==> src/rtl/uart_rx_pkg.sv <==
`default_nettype none
// ============================================================================
// Module   : uart_rx_pkg
// Purpose  : Shared definitions for the UART receiver: receiver state
//            enumeration, default timing constants and a counter-width helper.
// Revision : 1.0 - initial release
// ============================================================================
package uart_rx_pkg;

    // 3.125 MHz system clock, 19200 baud
    localparam int c_clks_per_bit = 163;
    // dout_rdy window length in clk cycles
    localparam int c_rdy_cycles   = 163;

    typedef enum logic [2:0] {
        S_IDLE      = 3'd0,
        S_START     = 3'd1,
        S_DATA      = 3'd2,
        S_STOP      = 3'd3,
        S_WAIT_HIGH = 3'd4
    } state_t;

    // Bits needed to count 0..n-1; never less than one bit.
    function automatic int cnt_width(input int n);
        return (n < 2) ? 1 : $clog2(n);
    endfunction

endpackage : uart_rx_pkg
`default_nettype wire

==> src/rtl/sync_2ff.sv <==
`default_nettype none
// ============================================================================
// Module   : sync_2ff
// Purpose  : Two-flop synchronizer for a single asynchronous input bit.
// Ports    : clk  - system clock
//            res  - asynchronous active-low reset
//            d    - asynchronous input
//            q    - synchronized output (two clk cycles of latency)
// Revision : 1.0 - initial release
// ============================================================================
module sync_2ff #(
    parameter logic RESET_VAL = 1'b1
) (
    input  logic clk,
    input  logic res,
    input  logic d,
    output logic q
);

    logic r_meta;
    logic r_sync;

    always_ff @(posedge clk or negedge res) begin
        if (!res) begin
            r_meta <= RESET_VAL;
            r_sync <= RESET_VAL;
        end else begin
            r_meta <= d;
            r_sync <= r_meta;
        end
    end

    assign q = r_sync;

endmodule : sync_2ff
`default_nettype wire

==> src/rtl/uart_rx.sv <==
`default_nettype none
// ============================================================================
// Module   : uart_rx
// Purpose  : 8N1 UART receiver, LSB first, mid-bit sampling.
// Ports    : clk       - system clock
//            res       - asynchronous active-low reset
//            rx        - asynchronous serial line, idle high
//            dout      - last correctly framed byte
//            dout_rdy  - byte-valid strobe, high for RDY_CYCLES cycles
//            frame_err - one-cycle pulse when the stop bit samples low
//            busy      - high whenever the receiver is not idle
// Revision : 1.0 - initial release
// ============================================================================
module uart_rx
    import uart_rx_pkg::*;
#(
    parameter int CLKS_PER_BIT = c_clks_per_bit,
    parameter int RDY_CYCLES   = c_rdy_cycles
) (
    input  logic       clk,
    input  logic       res,
    input  logic       rx,
    output logic [7:0] dout,
    output logic       dout_rdy,
    output logic       frame_err,
    output logic       busy
);

    localparam int c_cnt_w = cnt_width(CLKS_PER_BIT);
    localparam int c_rdy_w = cnt_width(RDY_CYCLES + 1);
    localparam int c_half  = (CLKS_PER_BIT - 1) / 2;

    // START lasts c_half cycles, so its last count is c_half-1
    localparam logic [c_cnt_w-1:0] c_half_last = c_cnt_w'((c_half > 0) ? c_half - 1 : 0);
    localparam logic [c_cnt_w-1:0] c_bit_last  = c_cnt_w'(CLKS_PER_BIT - 1);
    localparam logic [c_rdy_w-1:0] c_rdy_load  = c_rdy_w'(RDY_CYCLES);

    logic               w_rx_s;
    state_t             r_state;
    state_t             w_state_next;
    logic [c_cnt_w-1:0] r_cnt;
    logic [2:0]         r_bit;
    logic [7:0]         r_shift;
    logic [7:0]         r_dout;
    logic [c_rdy_w-1:0] r_rdy_cnt;
    logic               r_frame_err;

    logic w_cnt_clr;
    logic w_cnt_run;
    logic w_bit_clr;
    logic w_sample_bit;
    logic w_stop_ok;
    logic w_stop_bad;
    logic w_half_done;
    logic w_bit_done;

    sync_2ff #(
        .RESET_VAL (1'b1)
    ) u_sync (
        .clk (clk),
        .res (res),
        .d   (rx),
        .q   (w_rx_s)
    );

    assign w_half_done = (r_cnt == c_half_last);
    assign w_bit_done  = (r_cnt == c_bit_last);
    // The baud counter only advances while timing a bit; it is parked at 0
    // in IDLE and WAIT_HIGH so it can never wrap there.
    assign w_cnt_run   = (r_state == S_START) || (r_state == S_DATA) || (r_state == S_STOP);

    always_ff @(posedge clk or negedge res) begin
        if (!res) begin
            r_state <= S_IDLE;
        end else begin
            r_state <= w_state_next;
        end
    end

    always_comb begin
        w_state_next = r_state;
        w_cnt_clr    = 1'b0;
        w_bit_clr    = 1'b0;
        w_sample_bit = 1'b0;
        w_stop_ok    = 1'b0;
        w_stop_bad   = 1'b0;
        case (r_state)
            S_IDLE: begin
                if (!w_rx_s) begin
                    w_state_next = S_START;
                    w_cnt_clr    = 1'b1;
                end
            end
            S_START: begin
                if (w_half_done) begin
                    w_cnt_clr = 1'b1;
                    if (w_rx_s) begin
                        // start bit gone by mid-bit: treat as a glitch
                        w_state_next = S_IDLE;
                    end else begin
                        w_state_next = S_DATA;
                        w_bit_clr    = 1'b1;
                    end
                end
            end
            S_DATA: begin
                if (w_bit_done) begin
                    w_cnt_clr    = 1'b1;
                    w_sample_bit = 1'b1;
                    if (r_bit == 3'd7) begin
                        w_state_next = S_STOP;
                    end
                end
            end
            S_STOP: begin
                if (w_bit_done) begin
                    w_cnt_clr = 1'b1;
                    if (w_rx_s) begin
                        w_stop_ok    = 1'b1;
                        w_state_next = S_IDLE;
                    end else begin
                        w_stop_bad   = 1'b1;
                        w_state_next = S_WAIT_HIGH;
                    end
                end
            end
            S_WAIT_HIGH: begin
                // a line held low (break) must not start new frames
                if (w_rx_s) begin
                    w_state_next = S_IDLE;
                end
            end
            default: begin
                w_state_next = S_IDLE;
            end
        endcase
    end

    always_ff @(posedge clk or negedge res) begin
        if (!res) begin
            r_cnt <= '0;
            r_bit <= 3'd0;
        end else begin
            if (w_cnt_clr) begin
                r_cnt <= '0;
            end else if (w_cnt_run) begin
                r_cnt <= r_cnt + 1'b1;
            end
            if (w_bit_clr || (w_sample_bit && (r_bit == 3'd7))) begin
                r_bit <= 3'd0;
            end else if (w_sample_bit) begin
                r_bit <= r_bit + 3'd1;
            end
        end
    end

    always_ff @(posedge clk or negedge res) begin
        if (!res) begin
            r_shift     <= 8'h00;
            r_dout      <= 8'h00;
            r_rdy_cnt   <= '0;
            r_frame_err <= 1'b0;
        end else begin
            if (w_sample_bit) begin
                r_shift[r_bit] <= w_rx_s;
            end
            if (w_stop_ok) begin
                r_dout <= r_shift;
            end
            // Window timer is independent of the FSM so a following frame
            // can be received while dout_rdy is still high.
            if (w_stop_ok) begin
                r_rdy_cnt <= c_rdy_load;
            end else if (r_rdy_cnt != '0) begin
                r_rdy_cnt <= r_rdy_cnt - 1'b1;
            end
            r_frame_err <= w_stop_bad;
        end
    end

    assign dout      = r_dout;
    assign dout_rdy  = (r_rdy_cnt != '0);
    assign frame_err = r_frame_err;
    assign busy      = (r_state != S_IDLE);

endmodule : uart_rx
`default_nettype wire
==> config.mk <==
export PLATFORM = asap7
export DESIGN_NAME = uart_rx
export DESIGN_NICKNAME = d
export VERILOG_FILES = /design/src/rtl/uart_rx_pkg.sv /design/src/rtl/sync_2ff.sv /design/src/rtl/uart_rx.sv
export SDC_FILE = /design/constraint.sdc
export NUM_CORES = 1
export LEC_CHECK = 0
export BUFFER_PORTS_ARGS = -buffer_cell BUFx2_ASAP7_75t_R
export CORE_UTILIZATION = 30
export CORNER = BC
export DETAILED_ROUTE_END_ITERATION = 16
export HOLD_SLACK_MARGIN = 5.0
export MAX_ROUTING_LAYER = M5
export SETUP_SLACK_MARGIN = 15.0
export SYNTH_ARGS = -nofsm -noshare
export SYNTH_HDL_FRONTEND = slang
export SYNTH_SLANG_ARGS = --single-unit
==> constraint.sdc <==
# times in ps, capacitances in fF
create_clock -name clk -period 490 [get_ports clk]
set_input_delay 73.5 -clock clk [delete_from_list [all_inputs] [get_ports clk]]
set_output_delay 73.5 -clock clk [all_outputs]
set_load 0.5 [all_outputs]
==> asap7_excerpts/config.mk <==
# From asap7/config.mk (excerpt)
# The design's config.mk overrides what is set with ?=.
export DONT_USE_CELLS          = *x1p*_ASAP7* *xp*_ASAP7*
export DONT_USE_CELLS          += SDF* ICG*
export PLACE_DENSITY ?= 0.60
export MIN_ROUTING_LAYER       ?= M2
export MIN_CLK_ROUTING_LAYER   ?= M4
export MAX_ROUTING_LAYER       ?= M7
==> asap7_excerpts/tech.lef <==
# From asap7/lef/asap7_tech_1x_201209.lef (excerpt)
LAYER M1
  TYPE ROUTING ;
  DIRECTION VERTICAL ;
  PITCH 0.036 ;
  WIDTH 0.018 ;
END M1
LAYER M2
  TYPE ROUTING ;
  DIRECTION HORIZONTAL ;
  WIDTH 0.018 ;
  PITCH 0.045 0.036 ;
END M2
LAYER M3
  TYPE ROUTING ;
  DIRECTION VERTICAL ;
  PITCH 0.036 ;
  WIDTH 0.018 ;
END M3
LAYER M4
  TYPE ROUTING ;
  DIRECTION HORIZONTAL ;
  PITCH 0.048 ;
  WIDTH 0.024 ;
END M4
LAYER M5
  TYPE ROUTING ;
  DIRECTION VERTICAL ;
  PITCH 0.048 ;
  WIDTH 0.024 ;
END M5
LAYER M6
  TYPE ROUTING ;
  DIRECTION HORIZONTAL ;
  PITCH 0.064 ;
  WIDTH 0.032 ;
END M6
LAYER M7
  TYPE ROUTING ;
  DIRECTION VERTICAL ;
  PITCH 0.064 ;
  WIDTH 0.032 ;
  TYPE ROUTING ;
  DIRECTION VERTICAL ;
END M7
# From asap7/lef/asap7sc7p5t_28_R_1x_220121a.lef (excerpt)
SITE asap7sc7p5t
  CLASS CORE ;
  SIZE 0.054 BY 0.270 ;
END asap7sc7p5t
==> asap7_excerpts/setRC.tcl <==
# From asap7/setRC.tcl (excerpt)
# kohm/um and fF/um, for estimates until the routed wires are extracted.
set_layer_rc -layer M2 -resistance 4.62311E-02 -capacitance 1.84542E-01
set_layer_rc -layer M3 -resistance 3.63251E-02 -capacitance 1.53955E-01
set_layer_rc -layer M4 -resistance 2.03083E-02 -capacitance 1.89434E-01
set_layer_rc -layer M5 -resistance 1.93005E-02 -capacitance 1.71593E-01
set_layer_rc -layer M6 -resistance 1.18619E-02 -capacitance 1.76146E-01
set_layer_rc -layer M7 -resistance 1.25311E-02 -capacitance 1.47030E-01
set_wire_rc -signal -resistance 3.23151E-02 -capacitance 1.73323E-01
set_wire_rc -clock -resistance 5.13971E-02 -capacitance 1.44549E-01
==> asap7_excerpts/cells.lib <==
/* Parts of the Liberty data used for synthesis and timing (excerpt, values as in the source).
   Cells: for some kinds of gate, the type with the most total area after synthesis of run 1. It
   also covers part of the worst setup path after layout of run 1. Delay tables are given for some
   arcs of that path, cut to the rows and columns near its slews and loads. Units and nominal
   conditions, the same in each file, are given once. Other cells, attributes and tables are
   omitted. */
/* asap7/lib/NLDM/asap7sc7p5t_INVBUF_RVT_FF_nldm_220122.lib.gz */
library (asap7sc7p5t_INVBUF_RVT_FF_nldm_211120) {
  delay_model : table_lookup;
  capacitive_load_unit (1,ff);
  leakage_power_unit : "1pW";
  time_unit : "1ps";
  voltage_unit : "1V";
  input_threshold_pct_fall : 50;
  input_threshold_pct_rise : 50;
  nom_temperature : 0;
  nom_voltage : 0.77;
  output_threshold_pct_fall : 50;
  output_threshold_pct_rise : 50;
  slew_lower_threshold_pct_fall : 10;
  slew_lower_threshold_pct_rise : 10;
  slew_upper_threshold_pct_fall : 90;
  slew_upper_threshold_pct_rise : 90;
  operating_conditions (PVT_0P77V_0C) {
    process : 1;
    temperature : 0;
    voltage : 0.77;
  }
  lu_table_template (delay_template_7x7_x1) {
    variable_1 : input_net_transition;
    variable_2 : total_output_net_capacitance;
  }
  cell (BUFx2_ASAP7_75t_R) {
    area : 0.0729;
    pin (Y) {
      direction : output;
      function : "A";
      timing () {
        related_pin : "A";
        timing_sense : positive_unate;
        timing_type : combinational;
        cell_fall (delay_template_7x7_x1) {
          index_1 ("10, 20, 40");
          index_2 ("1.44, 2.88, 5.76");
          values ( \
            "15.033, 17.2451, 21.0313", \
            "18.1586, 20.3794, 24.1683", \
            "22.9131, 25.2633, 29.1814" \
          );
        }
      }
    }
    pin (A) {
      direction : input;
      capacitance : 0.577042;
    }
  }
}
/* asap7/lib/NLDM/asap7sc7p5t_SIMPLE_RVT_FF_nldm_211120.lib.gz */
library (asap7sc7p5t_SIMPLE_RVT_FF_nldm_250407) {
  lu_table_template (delay_template_7x7) {
    variable_1 : input_net_transition;
    variable_2 : total_output_net_capacitance;
  }
  cell (AND2x2_ASAP7_75t_R) {
    area : 0.08748;
    cell_leakage_power : 91.3895;
    leakage_power () {
      value : 91.3895;
    }
    pin (Y) {
      direction : output;
      function : "(A * B)";
    }
    pin (A) {
      direction : input;
      capacitance : 0.565527;
    }
    pin (B) {
      direction : input;
      capacitance : 0.577011;
    }
  }
  cell (AND5x1_ASAP7_75t_R) {
    area : 0.11664;
    pin (Y) {
      direction : output;
      function : "(A * B * C * D * E)";
      timing () {
        related_pin : "E";
        timing_sense : positive_unate;
        timing_type : combinational;
        cell_rise (delay_template_7x7) {
          index_1 ("40, 80");
          index_2 ("5.76, 11.52, 23.04");
          values ( \
            "46.409, 62.3741, 92.8587", \
            "48.3382, 64.4848, 95.0437" \
          );
        }
      }
    }
    pin (A) {
      direction : input;
      capacitance : 0.565781;
    }
    pin (B) {
      direction : input;
      capacitance : 0.521039;
    }
    pin (C) {
      direction : input;
      capacitance : 0.519626;
    }
    pin (D) {
      direction : input;
      capacitance : 0.519304;
    }
    pin (E) {
      direction : input;
      capacitance : 0.560405;
    }
  }
  cell (NAND2x1_ASAP7_75t_R) {
    area : 0.08748;
    cell_leakage_power : 73.0228;
    leakage_power () {
      value : 73.0228;
    }
    pin (Y) {
      direction : output;
      function : "(!A) + (!B)";
      timing () {
        related_pin : "B";
        timing_sense : negative_unate;
        timing_type : combinational;
        cell_fall (delay_template_7x7) {
          index_1 ("10, 20, 40");
          index_2 ("2.88, 5.76");
          values ( \
            "11.0664, 16.9149", \
            "13.8238, 19.9753", \
            "17.3905, 25.3686" \
          );
        }
      }
    }
    pin (A) {
      direction : input;
      capacitance : 1.07898;
    }
    pin (B) {
      direction : input;
      capacitance : 1.08055;
    }
  }
}
/* asap7/lib/NLDM/asap7sc7p5t_SEQ_RVT_FF_nldm_220123.lib */
library (asap7sc7p5t_SEQ_RVT_FF_nldm_220123) {
  lu_table_template (delay_template_7x7) {
    variable_1 : input_net_transition;
    variable_2 : total_output_net_capacitance;
  }
  cell (DFFASRHQNx1_ASAP7_75t_R) {
    area : 0.37908;
    leakage_power () {
      value : 190.671;
    }
    pin (QN) {
      direction : output;
      function : "IQN";
      timing () {
        related_pin : "CLK";
        timing_sense : non_unate;
        timing_type : rising_edge;
        cell_rise (delay_template_7x7) {
          index_1 ("20, 40");
          index_2 ("2.88, 5.76");
          values ( \
            "50.5411, 60.2201", \
            "54.4694, 64.1477" \
          );
        }
      }
    }
    pin (CLK) {
      direction : input;
      capacitance : 0.503152;
    }
    pin (D) {
      direction : input;
      capacitance : 0.623429;
    }
    pin (RESETN) {
      direction : input;
      capacitance : 0.802909;
    }
    pin (SETN) {
      direction : input;
      capacitance : 1.16446;
    }
    ff (IQN,IQNN) {
      clear : "!SETN";
      clocked_on : "CLK";
      next_state : "!D";
      preset : "!RESETN";
    }
  }
}
After elaboration in Yosys (flattened, before gate mapping)
Cells that the tools add are included.
Cells by class
  bitwise logic cells: 0
  divide/modulo/power cells: 0
  reductions and logical operators: 13
  multiply operators: 0
  magnitude comparators: 2
  shift operators: 0
  add/subtract/negate cells: 3
  multiplexer cells: 30
  equal/unequal tests: 13
Operator list (count)
  2-to-1 mux 8 bit: 4
  2-to-1 mux 3 bit: 9
  case mux 3 bit (5 select lines): 1
  2-to-1 mux 1 bit: 12
  adder 8 x 1 -> 8 bit (second input constant): 1
  bitwise mux 8 bit: 1
  == test 8 x 7 -> 1 bit (second input constant): 1
  == test 8 bit (second input constant): 1
  inequality test 2 bit (second input constant): 4
  nonzero test 8 bit: 1
  subtractor 8 x 1 -> 8 bit (second input constant): 1
  == test 3 x 2 -> 1 bit (second input constant): 2
  == test 3 bit (second input constant): 2
  AND reduction 6 bit: 1
  nonzero test 2 bit: 3
  less-than comparator 3 x 4 -> 1 bit (second input constant): 1
  inequality test 2 x 1 -> 1 bit (second input constant): 2
  adder 3 x 1 -> 3 bit (second input constant): 1
  demux 1 bit (select 3 bit): 1
  == test 3 x 1 -> 1 bit (second input constant): 1
  greater-or-equal comparator 3 x 1 -> 1 bit (second input constant): 1
  zero test 3 bit: 1
  logical OR 1 bit: 3
  case mux 1 bit (3 select lines): 1
  4 further kinds: 5
Word-level totals
  bits in writable memories: 0
  memories kept: 0
  memory bits (read-only): 0
  bits in latches: 0
  flip-flop bits (word level): 41
  logic and storage cells: 70
  input port bits: 3

Depth between registers and ports, before layout
Gate-level depths: netlist of run 1.
  depth in word-level cells: 6
  mapped depth: 7
  mapped depth without buffers: 5

Modules after synthesis
A second synthesis of run 1 with hierarchy kept.
Second synthesis, totals
  cells, all modules: 235
  area total of the unflattened synthesis: 33.388 µm²
By module, submodules not included
  uart_rx: area an instance 32.440 µm², cells each 230, instances 1
  sync_2ff: area an instance 0.948 µm², cells each 5, instances 1

Worst setup path before layout of run 1
No wires, ideal clock.
  kind: reg2reg
  start: register r_cnt[5]
  end: register r_shift[3]
  buffers on the path: 1
  cell stages (with the launch flop): 7
  setup time: 4.8 ps
  setup slack: 281.2 ps
  data arrival time: 204.0 ps
  required time: 485.2 ps
  clock period less this slack: 208.8 ps
  cell sequence: DFFASRHQNx1 OR3x1 OR4x2 OR5x1 BUFx3 OR3x1 AND2x4
Between the ends
  word-level cells in the longest chain between the ends: 3
Ends and longest elaborated chain
  from (decl): RTL line uart_rx.sv:41  | logic [c_cnt_w-1:0] r_cnt;
  from (signal assigned): RTL line uart_rx.sv:147  | r_cnt <= r_cnt + 1'b1;
  == test 8 bit: RTL line uart_rx.sv:67  | assign w_bit_done = (r_cnt == c_bit_last);
  2-to-1 mux 1 bit: RTL line uart_rx.sv:107  | if (w_bit_done) begin
  2-to-1 mux 1 bit: RTL line uart_rx.sv:87  | case (r_state)
  to (signal, indexed assignment): RTL line uart_rx.sv:165  | r_shift[r_bit] <= w_rx_s;
  to (decl): RTL line uart_rx.sv:43  | logic [7:0] r_shift;
Every way passes these cells.
A chain may end at the register's enable or synchronous reset.

Worst setup path after layout of run 1
  start: register r_rdy_cnt[0]
  end: output port dout_rdy
Between the ends
  word-level cells in the longest chain between the ends: 1
Ends and longest elaborated chain
  from (decl): RTL line uart_rx.sv:45  | logic [c_rdy_w-1:0] r_rdy_cnt;
  from (signal assigned): RTL line uart_rx.sv:173  | r_rdy_cnt <= c_rdy_load;
  from (signal assigned): RTL line uart_rx.sv:175  | r_rdy_cnt <= r_rdy_cnt - 1'b1;
  nonzero test 8 bit: RTL line uart_rx.sv:182  | assign dout_rdy = (r_rdy_cnt != '0);
  to (decl): RTL line uart_rx.sv:24  | output logic dout_rdy,
Every way passes these cells.

The excerpt's cells in the synthesized netlist of run 1
Instances and area
  DFFASRHQNx1: count 41, area 15.542 µm²
  AND2x2: count 20, area 1.750 µm²
  NAND2x1: count 14, area 1.225 µm²
  AND5x1: count 4, area 0.467 µm²
  BUFx2: count 2, area 0.146 µm²
  types not in the excerpt (30): count 132, area 12.612 µm²
  total: count 213, area 31.741 µm²

Worst setup path after layout of run 1, arc by arc
Extracted parasitics: loads include the wires, and delays are computed at the effective capacitance, not at the whole load.
Start of the path
  kind: reg2out
  launch clock arrival: 41.2 ps
Arc by arc
  DFFASRHQNx1: pins CLK->QN, edge in and out rise->rise, input wire delay 0.0 ps, input slew 31.3 ps, load capacitance 5.04 fF, arc delay 59.9 ps, arrival at the output 101.1 ps
  AND5x1: pins E->Y, edge in and out rise->rise, input wire delay 0.2 ps, input slew 41.1 ps, load capacitance 4.36 fF, arc delay 42.3 ps, arrival at the output 143.6 ps
  AND3x1: pins C->Y, edge in and out rise->rise, input wire delay 0.6 ps, input slew 34.0 ps, load capacitance 3.05 fF, arc delay 27.8 ps, arrival at the output 172.0 ps
  NAND2x1: pins B->Y, edge in and out rise->fall, input wire delay 0.2 ps, input slew 23.3 ps, load capacitance 4.44 fF, arc delay 17.7 ps, arrival at the output 189.8 ps
  BUFx2: pins A->Y, edge in and out fall->fall, input wire delay 0.4 ps, input slew 27.0 ps, load capacitance 0.62 fF, arc delay 18.5 ps, arrival at the output 208.8 ps
End of the path
  data arrival time: 208.8 ps
  required time: 416.5 ps
  setup slack: 207.7 ps

==> results of run 1 <==
-- per-stage QoR --
stage                     power [uW]  setup WS [ps]  instance area [sq um]  utilization [%]  cells
after global placement          82.0            261                   35.7             34.8    331
after global routing             149            200                   36.3             35.4    339
after CTS                        145            207                   36.3             35.4    339
after floorplan                 79.2            281                   33.5                -    253
after detailed placement        82.0            258                   35.7             34.8    331
final                            143            208                   36.3             35.4    339
-- cell families (layout without fill, tap and decap cells) --
logic type | after synthesis | after routing | share of synthesized area [%]
other cells | 1 | 41 | 0.138
simple gates | 93 | 93 | 27.8
flops | 41 | 41 | 49.0
compound gates | 41 | 41 | 14.8
xor+xnor | 4 | 4 | 2.07
buf+inv | 33 | 45 | 6.25
-- final cells by class --
type,instances,area (sq um)
clock buffer,5,0.365
clock inverter,3,0.248
fill,497,66.2
inverter,24,1.06
multi-input combinational,138,14.2
sequential,41,15.5
tap,74,2.16
tie,41,1.79
timing repair buffer,13,0.948
-- layer usage --
layer	GRT usage [%]	routed length, um	part of all wire [%]
M2	10.4	219	44
M3	8.05	237	47
M4	1.20	32	6.4
M5	1.29	11	2.2
M6	-	0	0
M7	-	0	0
-- Yosys cell counts --
cell type and count:
AND3x1_ASAP7_75t_R 15, OR5x1_ASAP7_75t_R 3, AO221x1_ASAP7_75t_R 1, AND5x1_ASAP7_75t_R 4, OR4x1_ASAP7_75t_R 5, BUFx4f_ASAP7_75t_R 1
OR3x1_ASAP7_75t_R 14, AO21x1_ASAP7_75t_R 7, OA31x2_ASAP7_75t_R 1, AOI21x1_ASAP7_75t_R 7, NOR2x1_ASAP7_75t_R 9, OR4x2_ASAP7_75t_R 2
AO211x2_ASAP7_75t_R 1, INVx2_ASAP7_75t_R 1, XNOR2x1_ASAP7_75t_R 1, AO32x1_ASAP7_75t_R 1, INVx1_ASAP7_75t_R 23, OA22x2_ASAP7_75t_R 1
XOR2x2_ASAP7_75t_R 2, NAND3x2_ASAP7_75t_R 1, XNOR2x2_ASAP7_75t_R 1, AND4x1_ASAP7_75t_R 2, BUFx4_ASAP7_75t_R 1, AND2x2_ASAP7_75t_R 20
AND2x4_ASAP7_75t_R 2, BUFx6f_ASAP7_75t_R 2, DFFASRHQNx1_ASAP7_75t_R 41, OA211x2_ASAP7_75t_R 3, TIEHIx1_ASAP7_75t_R 1, OR2x2_ASAP7_75t_R 2
NAND2x1_ASAP7_75t_R 14, BUFx2_ASAP7_75t_R 2, BUFx3_ASAP7_75t_R 3, OAI21x1_ASAP7_75t_R 8, OA21x2_ASAP7_75t_R 11
-- where the power goes --
part	switching [uW]	internal, uW
logic	6.28	0.744
clock network	45.6	18.1
registers	0.338	72.2
total	52.2	91.0
-- registers in the layout (all words and copies together), names as in the netlist --
| name | count |
|---|---|
| dout | 8 |
| r_rdy_cnt | 8 |
| frame_err | 1 |
| r_cnt | 8 |
| r_state | 3 |
| u_sync.q | 1 |
| r_bit | 3 |
| u_sync.r_meta | 1 |
| r_shift | 8 |
-- final timing paths --
path / end / from / depth (start not counted)
setup / recovery: dout_rdy / r_rdy_cnt[0] / 4
hold / removal: u_sync.r_meta / rx / 1
setup reg to reg: dout[7] / r_cnt[1] / 5
hold reg to reg: u_sync.q / u_sync.r_meta / 1
max in group asynchronous: u_sync.r_meta / res / 1
min in group asynchronous: r_rdy_cnt[2] / res / 1
==> metrics.json, run 1 <==
{
  "peakVddDrop": {"value": 1210, "unit": "uV"},
  "floorplan.io_pins": {"value": 14},
  "initial_utilization": {"value": 31.0, "unit": "%"},
  "synth_area_leaders": {"value": "DFFASRHQNx1_ASAP7_75t_R (49%), AND2x2_ASAP7_75t_R (5.5%), AND3x1_ASAP7_75t_R (4.1%), NAND2x1_ASAP7_75t_R (3.9%), OR3x1_ASAP7_75t_R (3.9%)"},
  "first_iter_violations": {"value": 32},
  "r2r_setup_slack": {"value": 260, "unit": "ps"},
  "maxCapViolations": {"value": 0},
  "hpwlAfterDp": {"value": 349, "unit": "um"},
  "route.final.wire_length": {"value": 499, "unit": "um"},
  "hold_viol_final": {"value": 0},
  "criticalPathCategory": {"value": "reg2out"},
  "gr-total-overflow": {"value": 0},
  "first_global_vias": {"value": 1874},
  "cellLeakagePower": {"value": 0.0177, "unit": "uW"},
  "synth_top_area_share": {"value": 49.0, "unit": "%"},
  "tritoncts_clock_tree": {"value": "built"},
  "post_synth_instance_area": {"value": 31.7, "unit": "sq um"},
  "h_tree_lvl_count": {"value": 2},
  "ratio_of_total_power_to_cell_area": {"value": 3950, "unit": "nW/um^2"},
  "kind_of_path_behind_the_tightest_hold_check": {"value": "in2reg"},
  "clkTransAtPathRegs": {"value": 31, "unit": "ps"},
  "tritoncts_num_sinks": {"value": 41},
  "n_antenna_cell": {"value": 0},
  "drc_errors": {"value": 0},
  "avgViaCountPerCell": {"value": 5.98},
  "synth_cell_types": {"value": 35},
  "post-route-period-util": {"value": 57.6, "unit": "%"},
  "detail_route.wl_per_cell": {"value": 1.47, "unit": "um"},
  "core_region_area": {"value": 102, "unit": "sq um"},
  "timing.slew.headroom": {"value": 56.3, "unit": "%"},
  "area.growth.synth_to_final": {"value": 14.3, "unit": "%"},
  "grt_first_pass_wirelength": {"value": 856, "unit": "um"},
  "worst_skew_pair.late_latency": {"value": 41, "unit": "ps"},
  "timing.final.max_slew_violations": {"value": 0},
  "layout.cells.most_common_list": {"value": "DFFASRHQNx1_ASAP7_75t_R (41), TIEHIx1_ASAP7_75t_R (41), INVx1_ASAP7_75t_R (23)"},
  "die-height": {"value": 12.3, "unit": "um"},
  "area_leader_netlist": {"value": "DFFASRHQNx1_ASAP7_75t_R"},
  "postRouteAntennaNets": {"value": 0},
  "num_rows": {"value": 37},
  "grt_util_all_layers": {"value": 5.56, "unit": "%"},
  "cts-buffers-inserted": {"value": 5},
  "startpoint_class": {"value": "register"},
  "yosysSeqAreaShare": {"value": 49.0, "unit": "%"},
  "clockBufferDepth": {"value": 2},
  "pin_count_of_the_biggest_net_entering_global_routing": {"value": 42},
  "crit_required": {"value": 417, "unit": "ps"},
  "critPathArrivalTime": {"value": 209, "unit": "ps"},
  "die_width": {"value": 12.3, "unit": "um"},
  "critical_path_end_type": {"value": "output port"},
  "cts.hold.buffers_added": {"value": 0},
  "worstMarginPinSlew": {"value": 140, "unit": "ps"},
  "layout-drive-gt1-share": {"value": 26.0, "unit": "%"},
  "crit_path_buf_inv_count": {"value": 1},
  "ys_seq_elements": {"value": 41},
  "cpPeakStageDelay": {"value": 60, "unit": "ps"},
  "yosysWarnings": {"value": 1},
  "run_status": {"value": "finished clean"},
  "critPathSlowestCell": {"value": "DFFASRHQNx1_ASAP7_75t_R"},
  "clk_root_buffer_cell": {"value": "BUFx2_ASAP7_75t_R"},
  "setup_total_negative_slack": {"value": 0, "unit": "ps"},
  "crit_path_max_fanout": {"value": 6},
  "postCtsResizedCells": {"value": 0},
  "portBuffers": {"value": 13},
  "timing.clock.skew": {"value": 5.24, "unit": "ps"},
  "fp.dieArea": {"value": 151, "unit": "sq um"},
  "drtPass1Iterations": {"value": 4},
  "fmaxAchievable": {"value": 3540, "unit": "MHz"},
  "crit_family": {"value": "simple AND/OR/NAND/NOR gates"},
  "path_cells": {"value": "AND5x1 > AND3x1 > NAND2x1 > BUFx2"},
  "period_needed": {"value": 282, "unit": "ps"},
  "fin_worst_hold_slack": {"value": 29.7, "unit": "ps"},
  "nNetsFinal": {"value": 267},
  "grt_setup_unrepaired": {"value": "false"},
  "finalWeightedCongestion": {"value": 0.535},
  "cts_setup_buffers": {"value": 0},
  "setup_violators_final": {"value": 0},
  "synthesized_area_per_cell": {"value": 0.149, "unit": "sq um"},
  "post_synth_inst_count": {"value": 213},
  "vias": {"value": 2027}
}
No activity file was read; power rests on OpenSTA's default activity.
==> run 2, diff against run 1 <==
==> constraint.sdc (replaced) <==
# times in ps, capacitances in fF
create_clock -name clk -period 230 [get_ports clk]
set_input_delay 34.5 -clock clk [delete_from_list [all_inputs] [get_ports clk]]
set_output_delay 34.5 -clock clk [all_outputs]
set_load 0.5 [all_outputs]
==> metrics.json, run 2 (synthesis gave the netlist of run 1 again) <==
{
  "peakVddDrop": {"value": 2510, "unit": "uV", "change": "+110%"},
  "criticalPathCategory": {"value": "reg2out"},
  "timing.final.max_slew_violations": {"value": 0, "change": "unchanged"},
  "detail_route.wl_per_cell": {"value": 1.51, "unit": "um", "change": "+2.8%"},
  "timing.slew.headroom": {"value": 67.2, "unit": "%", "change": "+11 points"},
  "h_tree_lvl_count": {"value": 2, "change": "unchanged"},
  "drc_errors": {"value": 0, "change": "unchanged"},
  "sw_frac_of_total": {"value": 32.9, "unit": "%", "change": "-3.5 points"},
  "critical_path_end_type": {"value": "output port"},
  "timing.clock.skew": {"value": 4.85, "unit": "ps", "change": "-0.389 ps"},
  "n_antenna_cell": {"value": 0, "change": "unchanged"},
  "power.share.clock": {"value": 47.8, "unit": "%", "change": "+3.3 points"},
  "postRouteAntennaNets": {"value": 0, "change": "unchanged"},
  "route.final.wire_length": {"value": 545, "unit": "um", "change": "+9.2%"},
  "layout.area.seq": {"value": 15.5, "unit": "sq um", "change": "unchanged"},
  "layout.cell_area.non_filler": {"value": 38.6, "unit": "sq um", "change": "+6.3%"},
  "gr-total-overflow": {"value": 0, "change": "unchanged"},
  "tritoncts_clock_tree": {"value": "built"},
  "fmaxAchievable": {"value": 4750, "unit": "MHz"},
  "post-route-period-util": {"value": 91.5, "unit": "%"},
  "power.switching": {"value": 109, "unit": "uW", "change": "+110%"},
  "intPower": {"value": 221, "unit": "uW", "change": "+140%"},
  "cts-buffers-inserted": {"value": 5, "change": "unchanged"},
  "floorplan.io_pins": {"value": 14, "change": "unchanged"},
  "worstMarginPinSlew": {"value": 105, "unit": "ps", "change": "-34.9 ps"},
  "ratio_of_total_power_to_cell_area": {"value": 8550, "unit": "nW/um^2", "change": "+120%"},
  "area.growth.synth_to_final": {"value": 21.6, "unit": "%"},
  "fp.dieArea": {"value": 151, "unit": "sq um", "change": "unchanged"},
  "vias": {"value": 2133, "change": "+5.2%"},
  "worst_skew_pair.late_latency": {"value": 41, "unit": "ps", "change": "about the same"},
  "kind_of_path_behind_the_tightest_hold_check": {"value": "in2reg"},
  "drtPass1Iterations": {"value": 3, "change": "-1"},
  "clk_root_buffer_cell": {"value": "BUFx2_ASAP7_75t_R"},
  "cellLeakagePower": {"value": 0.0207, "unit": "uW", "change": "+17%"},
  "nNetsFinal": {"value": 288, "change": "+7.9%"},
  "portBuffers": {"value": 13, "change": "unchanged"},
  "avgViaCountPerCell": {"value": 5.93, "change": "-0.91%"},
  "grt_util_all_layers": {"value": 5.99, "unit": "%", "change": "+0.43 points"},
  "fill_cells": {"value": 521, "change": "+4.8%"},
  "pin_count_of_the_biggest_net_entering_global_routing": {"value": 32, "change": "-24%"},
  "run_status": {"value": "finished clean"},
  "period_needed": {"value": 210, "unit": "ps"},
  "multi_input_area": {"value": 14.5, "unit": "sq um", "change": "+2.6%"},
  "hpwlAfterDp": {"value": 393, "unit": "um", "change": "+13%"},
  "grt_setup_unrepaired": {"value": "true"},
  "finalWeightedCongestion": {"value": 0.557, "change": "+4.1%"},
  "critPathArrivalTime": {"value": 176, "unit": "ps", "change": "-33 ps"},
  "num_rows": {"value": 37, "change": "unchanged"},
  "clockBufferDepth": {"value": 2, "change": "unchanged"},
  "startpoint_class": {"value": "register"},
  "first_global_vias": {"value": 1964, "change": "+4.8%"},
  "setup_total_negative_slack": {"value": 0, "unit": "ps", "change": "unchanged"},
  "crit_path_max_fanout": {"value": 6, "change": "unchanged"},
  "hold_viol_final": {"value": 0, "change": "unchanged"},
  "tritoncts_num_sinks": {"value": 41, "change": "unchanged"},
  "grt_first_pass_wirelength": {"value": 904, "unit": "um", "change": "+5.6%"},
  "pwr-share-comb": {"value": 5.5, "unit": "%", "change": "+0.6 points"},
  "first_iter_violations": {"value": 37, "change": "+16%"},
  "power_frac_seq": {"value": 46.7, "unit": "%", "change": "-3.9 points"},
  "die-height": {"value": 12.3, "unit": "um", "change": "unchanged"},
  "crit_required": {"value": 196, "unit": "ps", "change": "-221 ps"},
  "p_total": {"value": 330, "unit": "uW", "change": "+130%"},
  "clkTransAtPathRegs": {"value": 31, "unit": "ps", "change": "about the same"},
  "maxCapViolations": {"value": 0, "change": "unchanged"},
  "post_dp_cell_area": {"value": 36.8, "unit": "sq um", "change": "+3.2%"},
  "die_width": {"value": 12.3, "unit": "um", "change": "unchanged"},
  "layout.cells.most_common_list": {"value": "DFFASRHQNx1_ASAP7_75t_R (41), TIEHIx1_ASAP7_75t_R (41), INVx1_ASAP7_75t_R (23)"},
  "core_region_area": {"value": 102, "unit": "sq um", "change": "unchanged"},
  "initial_utilization": {"value": 31.0, "unit": "%", "change": "unchanged"},
  "layout-drive-gt1-share": {"value": 32.9, "unit": "%", "change": "+6.8 points"},
  "setup_violators_final": {"value": 0, "change": "unchanged"}
}
-- run 2: final cells by class --
| type | instances | area share, % |
|---|---|---|
| flip-flops and latches | 41 | 40.3 |
| multi-input cells | 138 | 37.7 |
| repair buffers | 34 | 7.14 |
| well taps | 74 | 5.59 |
| tie cells | 41 | 4.65 |
| inverters | 24 | 2.76 |
| clock buffers | 6 | 1.55 |
| clock inverters | 2 | 0.378 |
-- run 2: per-layer routing --
metal / wire length (um) / vias to the layer above / GRT usage [%]
M6: 0 / 0 / -
M4: 36 / 13 / 1.41
M1: - / 824 / -
M5: 8 / 0 / 1.15
M7: 0 / - / -
M2: 224 / 1208 / 10.3
M3: 275 / 88 / 9.50
-- run 2: stage by stage --
step           util (%)  worst slack, ps  instances  hold slack (ps)
2_1_floorplan         -             21.2        253             8.71
3_3_place_gp       35.9             29.6        344             31.1
3_5_place_dp       35.9             26.2        344             31.1
4_1_cts            37.6             18.6        360             13.1
5_1_grt            37.7             14.7        360             11.7
6_report           37.7             19.6        360             14.4
-- run 2: power groups by stage --
stage	sequential [uW]	combinational (uW)	clock [uW]
2_1_floorplan	159	9.17	0
3_3_place_gp	159	17.0	0
3_5_place_dp	159	17.0	0
4_1_cts	154	18.1	161
5_1_grt	154	19.6	168
6_report	154	18.2	158
-- run 2: final timing paths --
path	startpoint	slack (ps)	depth (start not counted)	to
setup / recovery	r_rdy_cnt[3]	20	4	dout_rdy
hold / removal	rx	14	3	u_sync.r_meta
setup reg to reg	r_cnt[4]	21	5	r_shift[3]
hold reg to reg	u_sync.r_meta	31	1	u_sync.q
max in group asynchronous	res	147	3	frame_err
min in group asynchronous	res	15	2	r_rdy_cnt[3]
-- run 2: timing repair --
item / 4_1_cts / 5_1_grt
setup buffers: 5 / 0
hold buffers: 3 / 0
gates cloned: 0 / 0
hold endpoints to repair: 3 / 0
resized for setup: 4 / 2
pin swaps: 2 / 0
endpoints found under the setup margin: 1 / 2
-- run 2: worst max-delay path, stage by stage, from the launching register on --
cell	delay, ps
DFFASRHQNx1_ASAP7_75t_R	50
AND5x2_ASAP7_75t_R	32
AND3x4_ASAP7_75t_R	23
NAND2x2_ASAP7_75t_R	11
BUFx3_ASAP7_75t_R	17
==> run 3, diff against run 2 <==
--- a/config.mk
+++ b/config.mk
@@ -6,11 +6,13 @@
 export NUM_CORES = 1
 export LEC_CHECK = 0
 export BUFFER_PORTS_ARGS = -buffer_cell BUFx2_ASAP7_75t_R
-export CORE_UTILIZATION = 30
+export CORE_UTILIZATION = 54
 export CORNER = BC
 export DETAILED_ROUTE_END_ITERATION = 16
+export GPL_ROUTABILITY_DRIVEN = 0
 export HOLD_SLACK_MARGIN = 5.0
 export MAX_ROUTING_LAYER = M5
+export PLACE_DENSITY = 0.76
 export SETUP_SLACK_MARGIN = 15.0
 export SYNTH_ARGS = -nofsm -noshare
 export SYNTH_HDL_FRONTEND = slang
==> metrics.json, run 3 (synthesis gave the netlist of run 1 again) <==
{
  "fmaxAchievable": {"value": 4700, "unit": "MHz", "change": "-1.2%"},
  "setup_total_negative_slack": {"value": 0, "unit": "ps", "change": "unchanged"},
  "n_antenna_cell": {"value": 0, "change": "unchanged"},
  "route.final.wire_length": {"value": 530, "unit": "um", "change": "-2.8%"},
  "hold_viol_final": {"value": 0, "change": "unchanged"},
  "worst_r2r_startpoint": {"value": "r_cnt[5]"},
  "critPathArrivalTime": {"value": 178, "unit": "ps", "change": "+2 ps"},
  "hpwlAfterDp": {"value": 375, "unit": "um", "change": "-4.7%"},
  "grt_first_pass_wirelength": {"value": 886, "unit": "um", "change": "-2.0%"},
  "die-height": {"value": 9.67, "unit": "um", "change": "-21%"},
  "routedLengthm2": {"value": 204, "unit": "um", "change": "-8.9%"},
  "critical_path_end_type": {"value": "output port"},
  "kind_of_path_behind_the_tightest_hold_check": {"value": "in2async"},
  "avgViaCountPerCell": {"value": 6.46, "change": "+9.1%"},
  "m3_length": {"value": 263, "unit": "um", "change": "-4.4%"},
  "pin_count_of_the_biggest_net_entering_global_routing": {"value": 32, "change": "unchanged"},
  "layout.cells.most_common_list": {"value": "DFFASRHQNx1_ASAP7_75t_R (41), TIEHIx1_ASAP7_75t_R (41), INVx1_ASAP7_75t_R (23)"},
  "post-route-period-util": {"value": 92.5, "unit": "%", "change": "+1.1 points"},
  "timing.final.max_slew_violations": {"value": 0, "change": "unchanged"},
  "nNetsFinal": {"value": 284, "change": "-1.4%"},
  "peakVddDrop": {"value": 2220, "unit": "uV", "change": "-12%"},
  "portBuffers": {"value": 13, "change": "unchanged"},
  "cellLeakagePower": {"value": 0.0201, "unit": "uW", "change": "-2.9%"},
  "worst_skew_pair.late_latency": {"value": 40, "unit": "ps", "change": "about the same"},
  "vias": {"value": 2184, "change": "+2.4%"},
  "floorplan.io_pins": {"value": 14, "change": "unchanged"},
  "drc_errors": {"value": 0, "change": "unchanged"},
  "layout-drive-gt1-share": {"value": 31.9, "unit": "%", "change": "-0.95 points"},
  "num_rows": {"value": 28, "change": "-24%"},
  "fin_worst_hold_slack": {"value": 6.71, "unit": "ps", "change": "-7.66 ps"},
  "worstMarginPinSlew": {"value": 101, "unit": "ps", "change": "-3.47 ps"},
  "cts-buffers-inserted": {"value": 5, "change": "unchanged"},
  "period_needed": {"value": 213, "unit": "ps", "change": "+2.47 ps"},
  "tritoncts_num_sinks": {"value": 41, "change": "unchanged"},
  "r2r_setup_slack": {"value": 19, "unit": "ps", "change": "-2 ps"},
  "initial_utilization": {"value": 55.1, "unit": "%", "change": "+24 points"},
  "clkTransAtPathRegs": {"value": 29, "unit": "ps", "change": "-2 ps"},
  "timing.clock.skew": {"value": 4.14, "unit": "ps", "change": "-0.712 ps"},
  "critPathSlowestCell": {"value": "DFFASRHQNx1_ASAP7_75t_R"},
  "gr-total-overflow": {"value": 0, "change": "unchanged"},
  "run_status": {"value": "finished clean"},
  "h_tree_lvl_count": {"value": 2, "change": "unchanged"},
  "area.growth.synth_to_final": {"value": 18.4, "unit": "%"},
  "clk_root_buffer_cell": {"value": "BUFx2_ASAP7_75t_R"},
  "rr_worst_depth": {"value": 5, "change": "unchanged"},
  "clockBufferDepth": {"value": 2, "change": "unchanged"},
  "first_global_vias": {"value": 1934, "change": "-1.5%"},
  "crit_required": {"value": 196, "unit": "ps", "change": "about the same"},
  "drtPass1Iterations": {"value": 3, "change": "unchanged"},
  "grt_util_all_layers": {"value": 9.94, "unit": "%", "change": "+3.9 points"},
  "setup_violators_final": {"value": 0, "change": "unchanged"},
  "core_region_area": {"value": 57.6, "unit": "sq um", "change": "-44%"},
  "timing.slew.headroom": {"value": 68.3, "unit": "%", "change": "+1.1 points"},
  "grt_setup_unrepaired": {"value": "true"},
  "detail_route.wl_per_cell": {"value": 1.57, "unit": "um", "change": "+3.6%"},
  "ratio_of_total_power_to_cell_area": {"value": 8150, "unit": "nW/um^2", "change": "-4.7%"},
  "m4_layer_wire_length_in_the_routed_design": {"value": 51, "unit": "um", "change": "+42%"},
  "tritoncts_clock_tree": {"value": "built"},
  "crit_path_max_fanout": {"value": 6, "change": "unchanged"},
  "r2r-end": {"value": "r_shift[7]"},
  "fp.dieArea": {"value": 93.4, "unit": "sq um", "change": "-38%"},
  "first_iter_violations": {"value": 115, "change": "+210%"},
  "cpPeakStageDelay": {"value": 55, "unit": "ps", "change": "+5 ps"},
  "criticalPathCategory": {"value": "reg2out"},
  "path_cells": {"value": "AND5x2 > AND3x4 > NAND2x2 > BUFx2"},
  "startpoint_class": {"value": "register"},
  "maxCapViolations": {"value": 0, "change": "unchanged"},
  "postRouteAntennaNets": {"value": 0, "change": "unchanged"},
  "die_width": {"value": 9.67, "unit": "um", "change": "-21%"}
}
run 3: cell type report:
| type | count | area [sq um] |
|---|---|---|
| tie | 41 | 1.79 |
| inverter | 24 | 1.06 |
| multi-input combinational | 138 | 14.5 |
| fill | 322 | 20.0 |
| tap | 56 | 1.63 |
| clock buffer | 6 | 0.437 |
| clock inverter | 2 | 0.175 |
| sequential | 41 | 15.5 |
| timing repair buffer | 30 | 2.41 |
run 3: through the flow:
step / total power [uW] / util [%] / std cells / area (sq um) / worst slack, ps
after floorplan: 169 / - / 253 / 33.5 / 21.2
after global placement: 176 / 62.6 / 323 / 36.0 / 25.7
after detailed placement: 176 / 62.6 / 323 / 36.0 / 24.4
after CTS: 307 / 65.1 / 337 / 37.5 / 16.3
after global routing: 315 / 65.3 / 338 / 37.6 / 11.4
final: 306 / 65.3 / 338 / 37.6 / 17.2
run 3: worst max-delay path: cells and delay by family, from the launching register on:
| kind | cells | cell delay, ps |
|---|---|---|
| buffers and inverters | 1 | 18 |
| and+or+nand+nor | 3 | 63 |
| DFF | 1 | 55 |
run 3: what timing repair did:
item | in CTS | in global routing
endpoints found under the hold margin | 1 | 0
pin swaps | 2 | 0
setup endpoints to repair | 1 | 8
setup buffers | 4 | 1
gates resized for setup | 4 | 1
hold buffers | 2 | 0
run 3: report_power, final:
part	switching [uW]	internal, uW	total [uW]	leakage (uW)
sequential	0.775	154	154	0.00421
clock	93.5	41.4	135	0.000391
combinational	13.9	3.02	16.9	0.0155
run 3: how the worst max path moves through the flow:
stage                             from      endpoint  depth (start not counted)
final                     r_rdy_cnt[2]      dout_rdy                          4
after global routing      r_rdy_cnt[2]      dout_rdy                          4
after CTS                 r_rdy_cnt[2]      dout_rdy                          4
after detailed placement      r_cnt[5]       dout[6]                          5
after global placement        r_cnt[0]  r_rdy_cnt[2]                          4
after floorplan               r_cnt[5]    r_shift[3]                          6
run 3: per-layer routing:
layer / GRT usage (%) / vias up / share of wire (%)
M4: 2.22 / 17 / 9.6
M7: - / - / 0
M1: - / 816 / -
M5: 2.13 / 0 / 2.1
M2: 18.4 / 1205 / 38
M6: - / 0 / 0
M3: 14.7 / 146 / 50
